===== src/rtl/spram_bist.sv =====
// March-style built-in self test for a single-port 32-bit RAM.
// Phases: write P(a), read/verify-and-write ~P(a), read-verify ~P(a).
// All outputs, including the RAM port, are registered from next-state values.
module spram_bist #(
  parameter int unsigned size       = 'h80,
  parameter int unsigned addr_width = $clog2(size) - 2
) (
  input  logic                  clk,
  input  logic                  rst_n,
  input  logic                  start,
  output logic                  busy,
  output logic                  done,
  output logic                  pass,
  output logic [addr_width-1:0] fail_addr,
  output logic [addr_width-1:0] ram_addr,
  output logic                  ram_ce,
  output logic [3:0]            ram_we,
  output logic [31:0]           ram_d,
  input  logic [31:0]           ram_q
);

  localparam int unsigned data_w = 32;
  localparam logic [addr_width-1:0] last_addr = '1;

  localparam logic [2:0] st_idle  = 3'd0;
  localparam logic [2:0] st_wr    = 3'd1;
  localparam logic [2:0] st_rw_r  = 3'd2;
  localparam logic [2:0] st_rw_w  = 3'd3;
  localparam logic [2:0] st_rd    = 3'd4;
  localparam logic [2:0] st_flush = 3'd5;
  localparam logic [2:0] st_done  = 3'd6;

  // Background pattern: inverted address in the upper half, address in the lower.
  function automatic logic [data_w-1:0] pat(input logic [addr_width-1:0] a);
    logic [15:0] a16;
    a16 = 16'(a);
    return {~a16, a16};
  endfunction

  logic [2:0]            state, state_nxt;
  logic [addr_width-1:0] addr_nxt;
  logic                  rd_valid, rd_valid_nxt;
  logic [addr_width-1:0] rd_addr, rd_addr_nxt;
  logic                  busy_nxt, done_nxt, pass_nxt;
  logic [addr_width-1:0] fail_addr_nxt;
  logic                  ce_nxt;
  logic [3:0]            we_nxt;
  logic [data_w-1:0]     d_nxt;

  // State, address counter, read pipeline and all outputs.
  always_ff @(posedge clk or negedge rst_n) begin
    if (!rst_n) begin
      state     <= st_idle;
      ram_addr  <= '0;
      rd_valid  <= 1'b0;
      rd_addr   <= '0;
      busy      <= 1'b0;
      done      <= 1'b0;
      pass      <= 1'b0;
      fail_addr <= '0;
      ram_ce    <= 1'b0;
      ram_we    <= 4'h0;
      ram_d     <= '0;
    end else begin
      state     <= state_nxt;
      ram_addr  <= addr_nxt;
      rd_valid  <= rd_valid_nxt;
      rd_addr   <= rd_addr_nxt;
      busy      <= busy_nxt;
      done      <= done_nxt;
      pass      <= pass_nxt;
      fail_addr <= fail_addr_nxt;
      ram_ce    <= ce_nxt;
      ram_we    <= we_nxt;
      ram_d     <= d_nxt;
    end
  end

  // Next-state, compare and next-output decode.
  always_comb begin
    state_nxt     = state;
    addr_nxt      = ram_addr;
    rd_valid_nxt  = 1'b0;
    rd_addr_nxt   = rd_addr;
    pass_nxt      = pass;
    fail_addr_nxt = fail_addr;
    busy_nxt      = 1'b0;
    done_nxt      = 1'b0;
    ce_nxt        = 1'b0;
    we_nxt        = 4'h0;
    d_nxt         = '0;

    case (state)
      st_idle, st_done: begin
        if (start) begin
          state_nxt     = st_wr;
          addr_nxt      = '0;
          pass_nxt      = 1'b0;
          fail_addr_nxt = '0;
        end
      end
      st_wr: begin
        if (ram_addr == last_addr) begin
          state_nxt = st_rw_r;
          addr_nxt  = '0;
        end else begin
          addr_nxt = ram_addr + addr_width'(1);
        end
      end
      st_rw_r: state_nxt = st_rw_w;
      st_rw_w: begin
        if (ram_q != pat(ram_addr)) begin
          state_nxt     = st_done;
          fail_addr_nxt = ram_addr;
          pass_nxt      = 1'b0;
          addr_nxt      = '0;
        end else if (ram_addr == last_addr) begin
          state_nxt = st_rd;
          addr_nxt  = '0;
        end else begin
          state_nxt = st_rw_r;
          addr_nxt  = ram_addr + addr_width'(1);
        end
      end
      st_rd: begin
        rd_valid_nxt = 1'b1;
        rd_addr_nxt  = ram_addr;
        if (rd_valid && (ram_q != ~pat(rd_addr))) begin
          state_nxt     = st_done;
          fail_addr_nxt = rd_addr;
          pass_nxt      = 1'b0;
          addr_nxt      = '0;
        end else if (ram_addr == last_addr) begin
          state_nxt = st_flush;
          addr_nxt  = '0;
        end else begin
          addr_nxt = ram_addr + addr_width'(1);
        end
      end
      st_flush: begin
        state_nxt = st_done;
        addr_nxt  = '0;
        if (ram_q != ~pat(rd_addr)) begin
          fail_addr_nxt = rd_addr;
          pass_nxt      = 1'b0;
        end else begin
          pass_nxt = 1'b1;
        end
      end
      default: begin
        state_nxt = st_idle;
        addr_nxt  = '0;
      end
    endcase

    case (state_nxt)
      st_wr: begin
        ce_nxt = 1'b1;
        we_nxt = 4'hF;
        d_nxt  = pat(addr_nxt);
      end
      st_rw_r: ce_nxt = 1'b1;
      st_rw_w: begin
        ce_nxt = 1'b1;
        we_nxt = 4'hF;
        d_nxt  = ~pat(addr_nxt);
      end
      st_rd:   ce_nxt = 1'b1;
      default: ce_nxt = 1'b0;
    endcase

    busy_nxt = (state_nxt == st_wr) || (state_nxt == st_rw_r) || (state_nxt == st_rw_w) ||
               (state_nxt == st_rd) || (state_nxt == st_flush);
    done_nxt = (state_nxt == st_done);
  end

endmodule


===== config.mk =====
export PLATFORM = ihp-sg13g2
export DESIGN_NAME = spram_bist
export DESIGN_NICKNAME = d
export VERILOG_FILES = /design/src/rtl/spram_bist.sv
export SDC_FILE = /design/constraint.sdc
export NUM_CORES = 1
export LEC_CHECK = 0
export ABC_AREA = 1
export BUFFER_PORTS_ARGS = -buffer_cell sg13g2_buf_2
export CORE_MARGIN = 24
export CORE_UTILIZATION = 45
export DETAILED_ROUTE_END_ITERATION = 10
export PLACE_DENSITY = 0.82
export SKIP_CTS_REPAIR_TIMING = 1
export SLEW_MARGIN = 40
export SYNTH_ARGS = -nofsm -noshare
export SYNTH_HDL_FRONTEND = slang
export SYNTH_SLANG_ARGS = --single-unit

===== constraint.sdc =====
create_clock -name clk -period 2 [get_ports clk]
set_input_delay 0.1 -clock clk [delete_from_list [all_inputs] [get_ports clk]]
set_output_delay 0.1 -clock clk [all_outputs]
set_load 0.01 [all_outputs]

**Yosys cells after proc, flatten, opt, wreduce, memory -nomap -nowiden**

Cells that the tools add are included.

- Flip-flop bits (word level): 59
- Input bits: 35
- Output and inout bits: 50
- Word-level logic and storage cells: 74

- Add/subtract/negate cells: 1
- Equal/unequal tests: 19
- Mux-type cells: 26
- Bitwise logic cells: 5
- Reduce and logical (&&, ||, !) cells: 12

Operators by type and width:

| operator | number |
|---|---|
| $ne A32 B32 Y1 | 2 |
| $not A32 Y32 | 2 |
| $pmux W32 S2 | 1 |
| $not A5 Y16 | 3 |
| $mux W5 | 8 |
| $pmux W5 S5 | 1 |
| $pmux W5 S4 | 1 |
| $eq A3 B3 Y1 const B | 6 |
| $mux W3 | 6 |
| $pmux W3 S6 | 1 |
| $eq A3 B2 Y1 const B | 4 |
| $ne A2 B2 Y1 const B | 4 |
| $eq A3 B1 Y1 const B | 2 |
| $mux W1 | 6 |
| $add A5 B1 Y5 const B | 1 |
| $eq A5 B5 Y1 const B | 1 |
| $reduce_and A5 Y1 | 1 |
| $logic_or A1 B1 Y1 | 4 |
| $mux W4 | 1 |
| $pmux W1 S4 | 1 |
| $reduce_and A4 Y1 | 1 |
| $reduce_bool A4 Y1 | 1 |
| $reduce_or A2 Y1 | 2 |
| $reduce_or A4 Y1 | 1 |
| other kinds (2) | 2 |

**Depth between registers and ports, before layout**

Gate-level depths: netlist of run 1.

- Depth in word-level cells: 11
- Mapped depth: 15
- Gate-level depth less buffers: 14

**Least setup slack after synthesis of run 1**

Ideal clock, no wire load.

- Path kind: register to register
- Start point: register ram_addr[4]
- End point: register fail_addr[0]
- Library setup time: 0.128 ns
- Data arrival time: 1.058 ns
- Required time: 1.872 ns
- Setup slack: 0.814 ns
- Stages on the path, launching flop included: 14
- Buffers on the path: 1
- Clock period less this slack: 1.186 ns
- Cell sequence: dfrbpq_1 inv_1 nand2_1 nand2_1 nor2b_1 nand2_1 nor2_2 nand3_1 nand2_2 inv_1 nand3_1 buf_8 nand2_1 o21ai_1

- Cells in the longest elaborated chain, start to end: 4

RTL lines:

| what | RTL line | text |
|---|---|---|
| start: declaration | 15 | `output logic [addr_width-1:0] ram_addr,` |
| start signal: assignment | 66 | `ram_addr <= addr_nxt;` |
| $not A5 Y16 | 37 | `return {~a16, a16};` |
| $ne A32 B32 Y1 (*) | 112 | `if (ram_q != pat(ram_addr)) begin` |
| $ne A2 B2 Y1 (no line) (*) | n/a |  |
| $reduce_and A5 Y1 (no line) (*) | n/a |  |
| end signal: assignment | 72 | `fail_addr <= fail_addr_nxt;` |
| end: declaration | 14 | `output logic [addr_width-1:0] fail_addr,` |

Mark *: on every way between the ends. The rest lies on a longest branch, timed or not.
A chain may end at the register's enable or synchronous reset.

**Final worst setup path of run 1**

- Start point: register state[2]
- End point: register fail_addr[4]

- Cells in the longest elaborated chain, start to end: 4
- Elaborated cells between the ends (all ways): 13
- Those cells by class: 8 x eq/ne; 1 x mux; 4 x reduce/logical

RTL lines:

| what | RTL line | text |
|---|---|---|
| start: declaration | 40 | `logic [2:0] state, state_nxt;` |
| start signal: assignment | 53 | `state <= st_idle;` |
| start signal: assignment | 65 | `state <= state_nxt;` |
| $eq A3 B3 Y1 or $logic_not A3 Y1 (tied branches) | 93 | `case (state)` |
| $reduce_or A2 Y1 | 93 |  |
| $reduce_bool A4 Y1 (no line) or $ne A2 B2 Y1 (tied branches) | n/a |  |
| $reduce_and A5 Y1 (no line) | n/a |  |

Several ways; a longest one is shown, not always the timed one.

==> results.toml, run 1 <==
[sta]
whs_ns = 0.07770
drv_slew = 0
finalSetupViolations = 0
slew_headroom = 0.8318
max_freq_mhz = 655.9
finalClockSkew_ns = 0.006846
drv_fanout = 0
period_needed_ns = 1.525
layout_setup_ws_ns = 0.4754
worstMarginPinSlew_ns = 0.4217
hold_viol = 0
fin_tns_setup_ns = 0
rsz0062_at_grt = "no"
fin_crit_sh = 0.7623

[floorplanning]
die_width_um = 143.2
nWellTaps = 0
num_rows = 24
io_pins = 85
die_y_um = 143.2
core_area_sq_um = 8622
die_area_sq_um = 20510
start_util = 0.4731

[hold_path]
min_path_type = "input port to asynchronous set/reset pin"

[clock_network]
h-tree-depth = 3
clk_latency_ns = 0.22
cts.sinks = 36
cts_tree = "done"
cts_made_buffers = 9
cts.path.max_buffers = 2
clockRootBuffer = "buf_4"
clkSlewWorstSetupHoldPaths_ns = 0.04

[critical_path]
max_stage_delay_ns = 0.26
arrival_ns = 1.62
critical_path_class = "register to register"
critPathLaunchType = "register"
r2r_cells = 11
cp_cell_sequence = "inv_1, nor2_2, inv_1, nor2_1, nand2_2, nand2_2, inv_1, nand3_1, buf_1, nand2_1, o21ai_1"
rrSetupSlack_ns = 0.48
path_buf_inv = 4
rr_endpoint = "fail_addr[4]"
cp.required_ns = 2.09
crit_start = "state[2]"
worstPathMaxFanout = 8
path_common_cell = "inv_1"
critPathTopFamily = "simple AND/OR/NAND/NOR gates"
reg2reg_from = "state[2]"
cp-end-kind = "register"
crit_path_top_delay_cell = "nor2_1"

[status]
status = "finished, final reports clean"

[route]
routed_wl_mm = 8.993
routed-wl-metal3_mm = 3.846
wl_metal2_mm = 4.874
drtPass1Iterations = 4
via_count = 2148
highest_layer = "Metal5"
wire_per_inst_um = 22.15
drtIter0Drc = 98
ant_nets = 0
drc = 0
wl_metal4_um = 239
drt-vias-per-instance = 5.291

[final_layout]
nFillCells = 500
final_cells = 406
final_cell_mix = "nand2_1, buf_2, nor2_1, inv_1, dfrbpq_1"
layout.nets = 439
areaGrowthSynthToFinish_pct = 18.37
final_common_cell = "nand2_1"
num_antenna_cells = 0
layout-drive-gt1-share = 0.2685

[yosys]
yosys.area.top_type = "dfrbpq_1"
synth_top_area_frac = 0.4324
ys_warn_count = 1
syn_area_per_cell_sq_um = 12.59
synth_cell_types = 25
yosysSeqAreaShare = 0.4324
synth_nets = 359
synth-seq-cells = 36
synthCells = 324
synthTopCellsByArea = "dfrbpq_1, nand2_1, nor2_1"
netlist_area_sq_um = 4079

[placed_design]
dpl_worst_slack_ns = 0.4980
port_buffers = 84
placedCellCount = 393
routabilityCongestion = 0.5697
dpl.hpwl_mm = 7.683

[power_and_ir_drop]
seqPwrFrac = 0.517
p_sw_w = 0.0008875
ir_worst_vdd_uv = 4211
p_leak_nw = 258.9
p_int_w = 0.001950
switching_share = 0.3127
pwr-share-comb = 0.366
power_density_nw_per_um2 = 587.8
power_frac_clock = 0.117

[global_routing]
antenna_found_initial = 0
grt_max_degree = 9
grt.overflow.total = 0
grt_pass1_wl_mm = 13.69
track_usage = 0.06145
first_global_vias = 2096

[flow_run]
maxCapViolCount = 0
cell type report:
class | count | area, sq um | share of cell area
sequential | 36 | 1764 | 0.3653
clock buffer | 9 | 130.6 | 0.02706
inverter | 37 | 210.5 | 0.04359
clock inverter | 4 | 21.77 | 0.004510
timing repair buffer | 98 | 863.7 | 0.1789
multi-input combinational | 222 | 1838 | 0.3807
Yosys cell counts:
cell,instances
nand2_1,106
a21oi_1,9
nand3_1,15
buf_8,3
buf_4,1
nor2_2,6
nand2b_1,5
nor3_1,1
xnor2_1,3
inv_1,32
nor3_2,1
dfrbpq_1,36
xor2_1,2
a22oi_1,5
mux2_1,1
nand4_1,4
nor4_1,2
nor2b_1,6
nor2_1,38
o21ai_1,9
buf_1,25
inv_2,5
and2_1,4
nand2_2,4
a21o_1,1
per-layer routing:
layer,vias up,track usage
Metal1,1168,-
Metal5,-,0
Metal3,36,0.09307
Metal4,2,0
Metal2,942,0.1606
stage by stage:
| stage | util | cell area [sq um] | total power, W |
|---|---|---|---|
| floorplan | - | 4079 | 0.002169 |
| global placement | 0.5423 | 4676 | 0.002496 |
| detailed placement | 0.5423 | 4676 | 0.002531 |
| CTS | 0.5600 | 4828 | 0.002862 |
| global route | 0.5600 | 4828 | 0.003023 |
| finish | 0.5600 | 4828 | 0.002838 |
registers in the layout, indices dropped and copies added, names as in the netlist:
register / flops
ram_ce: 1
busy: 1
pass: 1
rd_addr: 5
state: 3
rd_valid: 1
fail_addr: 5
ram_d: 12
ram_we: 1
done: 1
ram_addr: 5
cell families (layout without fill, tap and decap cells):
family                 count (synthesis)  in the layout  share of synthesized area
AO/OA/AOI/OAI                         24             24                    0.05645
flip-flops                            36             36                     0.4324
AND/OR/NAND/NOR                      192            192                     0.3719
XOR/XNOR                               5              5                    0.01779
buffers and inverters                 66            148                     0.1170
multiplexers                           1              1                   0.004449
power by group through the flow:
stage / clock (W) / sequential (W) / combinational, W
floorplan: 0 / 0.00150 / 0.000672
global placement: 0 / 0.00147 / 0.00102
detailed placement: 0 / 0.00148 / 0.00105
CTS: 0.000336 / 0.00147 / 0.00106
global route: 0.000370 / 0.00149 / 0.00116
finish: 0.000331 / 0.00147 / 0.00104
how the worst max path moves through the flow:
stage,cells after the start,slack (ns),endpoint
6_report,11,0.48,fail_addr[4]
4_1_cts,11,0.48,fail_addr[4]
3_5_place_dp,11,0.50,fail_addr[4]
2_1_floorplan,13,0.81,fail_addr[0]
5_1_grt,11,0.30,fail_addr[4]
3_3_place_gp,11,0.59,fail_addr[4]
(Power assumes the default switching activity.)
==> run 2: changes to the inputs <==
Settings changed: ABC_AREA 1 to 0, PLACE_DENSITY 0.82 to 0.83.
Clock period 2 ns to 1.53 ns, I/O delays scaled along.
==> results.toml, run 2 <==
[sta]
worstMarginPinSlew_ns = 0.2986
drv_fanout = 0
period_needed_ns = 1.398
drv_slew = 0
max_freq_mhz = 715.4
rsz0062_at_grt = "no"
finalSetupViolations = 0
slew_headroom = 0.8809
hold_viol = 0
fin_crit_sh = 0.9136
fin_tns_setup_ns = 0
finalClockSkew_ns = 0.007200

[final_layout]
areaGrowthSynthToFinish_pct = 23.69
final_util = 0.5746
num_antenna_cells = 0
final_cell_mix = "buf_2, dfrbpq_1, buf_1, nor2_1, inv_1"
largest_reg_flops = 12
layout-drive-gt1-share = 0.3034
max_flop_register = "ram_d"
layout.nets = 389
final_common_cell = "buf_2"

[critical_path]
arrival_ns = 1.50
critPathLaunchType = "register"
cp-end-kind = "register"
critical_path_class = "register to register"
worstPathMaxFanout = 6
cp.required_ns = 1.63

[power_and_ir_drop]
pwr-share-comb = 0.407
ir_worst_vdd_uv = 5866
power_frac_clock = 0.114
totalPowerFinal_w = 0.003893
seqPwrFrac = 0.479
p_leak_nw = 252.0
p_int_w = 0.002665
p_sw_w = 0.001227
switching_share = 0.3153
power_density_nw_per_um2 = 797.9

[global_routing]
antenna_found_initial = 0
track_usage = 0.06435
grt_pass1_wl_mm = 14.10
grt_max_degree = 9
grt.overflow.total = 0
first_global_vias = 2186

[yosys]
ys.flop_type = "dfrbpq_1"
ys_warn_count = 1
synth_nets = 295
synthCells = 260
yosys.area.top_type = "dfrbpq_1"
syn_area_per_cell_sq_um = 15.17
synth_common_cells = "dfrbpq_1, buf_1, nor2_1"
synthMostInstantiatedCell = "dfrbpq_1"
yosysSeqAreaShare = 0.4472
synth_cell_types = 29
synth-seq-cells = 36
synth_top_area_frac = 0.4472
netlist_area_sq_um = 3945
synthTopCellsByArea = "dfrbpq_1, mux2_1, buf_1"

[floorplanning]
die_y_um = 141.6
core_area_sq_um = 8491
die_width_um = 141.6
die_area_sq_um = 20060
num_rows = 24
nWellTaps = 0
start_util = 0.4645
io_pins = 85

[status]
status = "finished, final reports clean"

[route]
drtIter0Drc = 139
ant_nets = 0
drtPass1Iterations = 4
wire_per_inst_um = 26.24
wl_metal4_um = 382
routed-wl-metal3_mm = 4.509
wl_metal2_mm = 4.447
routed_wl_mm = 9.340
drt-vias-per-instance = 5.986
via_count = 2131
drc = 0

[placed_design]
routabilityCongestion = 0.6426
dpl.hpwl_mm = 7.710
port_buffers = 84

[clock_network]
cts_tree = "done"
h-tree-depth = 3
clk_latency_ns = 0.23
clockRootBuffer = "buf_4"
cts_made_buffers = 9
cts.sinks = 36
clkSlewWorstSetupHoldPaths_ns = 0.04
cts.path.max_buffers = 2

[hold_path]
min_path_type = "input port to asynchronous set/reset pin"

[flow_run]
maxCapViolCount = 0
==> run 2: path summary, 6_finish.rpt <==
| kind | startpoint | to | slack, ns | cells after the start |
|---|---|---|---|---|
| setup / recovery | ram_addr[4] | ram_d[19] | 0.13 | 7 |
| hold / removal | rst_n | fail_addr[2] | 0.07 | 1 |
| setup reg to reg | ram_addr[4] | ram_d[19] | 0.13 | 7 |
| hold reg to reg | pass | pass | 0.30 | 2 |
| max in group asynchronous | rst_n | busy | 1.01 | 3 |
| min in group clk | start | state[2] | 0.19 | 4 |
==> run 2: per-layer routing <==
metal   GRT usage  part of all wire
Metal5          0                 0
Metal4  0.0009374             0.041
Metal3     0.1093              0.48
Metal2     0.1516              0.48
==> run 2: logic make-up after synthesis <==
kind of cell	after synthesis	synth area share
AND/OR/NAND/NOR	105	0.2526
XOR/XNOR	1	0.003680
flip-flops	36	0.4472
AO/OA/AOI/OAI	50	0.1305
buffers and inverters	52	0.09247
multiplexers	16	0.07361
==> run 2: power by group through the flow <==
stage | logic [W] | clock network (W) | registers [W]
6_report | 0.00159 | 0.000444 | 0.00186
5_1_grt | 0.00175 | 0.000503 | 0.00189
4_1_cts | 0.00153 | 0.000455 | 0.00186
3_5_place_dp | 0.00153 | 0 | 0.00188
3_3_place_gp | 0.00150 | 0 | 0.00187
2_1_floorplan | 0.000959 | 0 | 0.00188
==> run 2: area by class of cell <==
| type | count | area (sq um) |
|---|---|---|
| sequential | 36 | 1767 |
| clock inverter | 4 | 21.77 |
| timing repair buffer | 116 | 1020 |
| clock buffer | 9 | 130.6 |
| multi-input combinational | 172 | 1834 |
| inverter | 19 | 105.2 |
| fill | 464 | 3612 |
==> run 2: stage by stage <==
step	cells	hold WS [ns]	area (sq um)	setup WS (ns)
after floorplan	260	0.1735	3945	0.1928
after global placement	341	0.2826	4672	0.1158
after detailed placement	341	0.2953	4672	0.05004
after CTS	354	0.06912	4824	0.08774
after global routing	356	0.05161	4879	0.006998
final	356	0.07308	4879	0.1321
==> run 2: critical path: stages, from the launching register on <==
cell and delay, ns:
dfrbpq_1 0.26, mux2_1 0.21, or4_1 0.22, o21ai_1 0.12, a22oi_1 0.12, buf_2 0.14
nor4_1 0.13, nor3_1 0.08
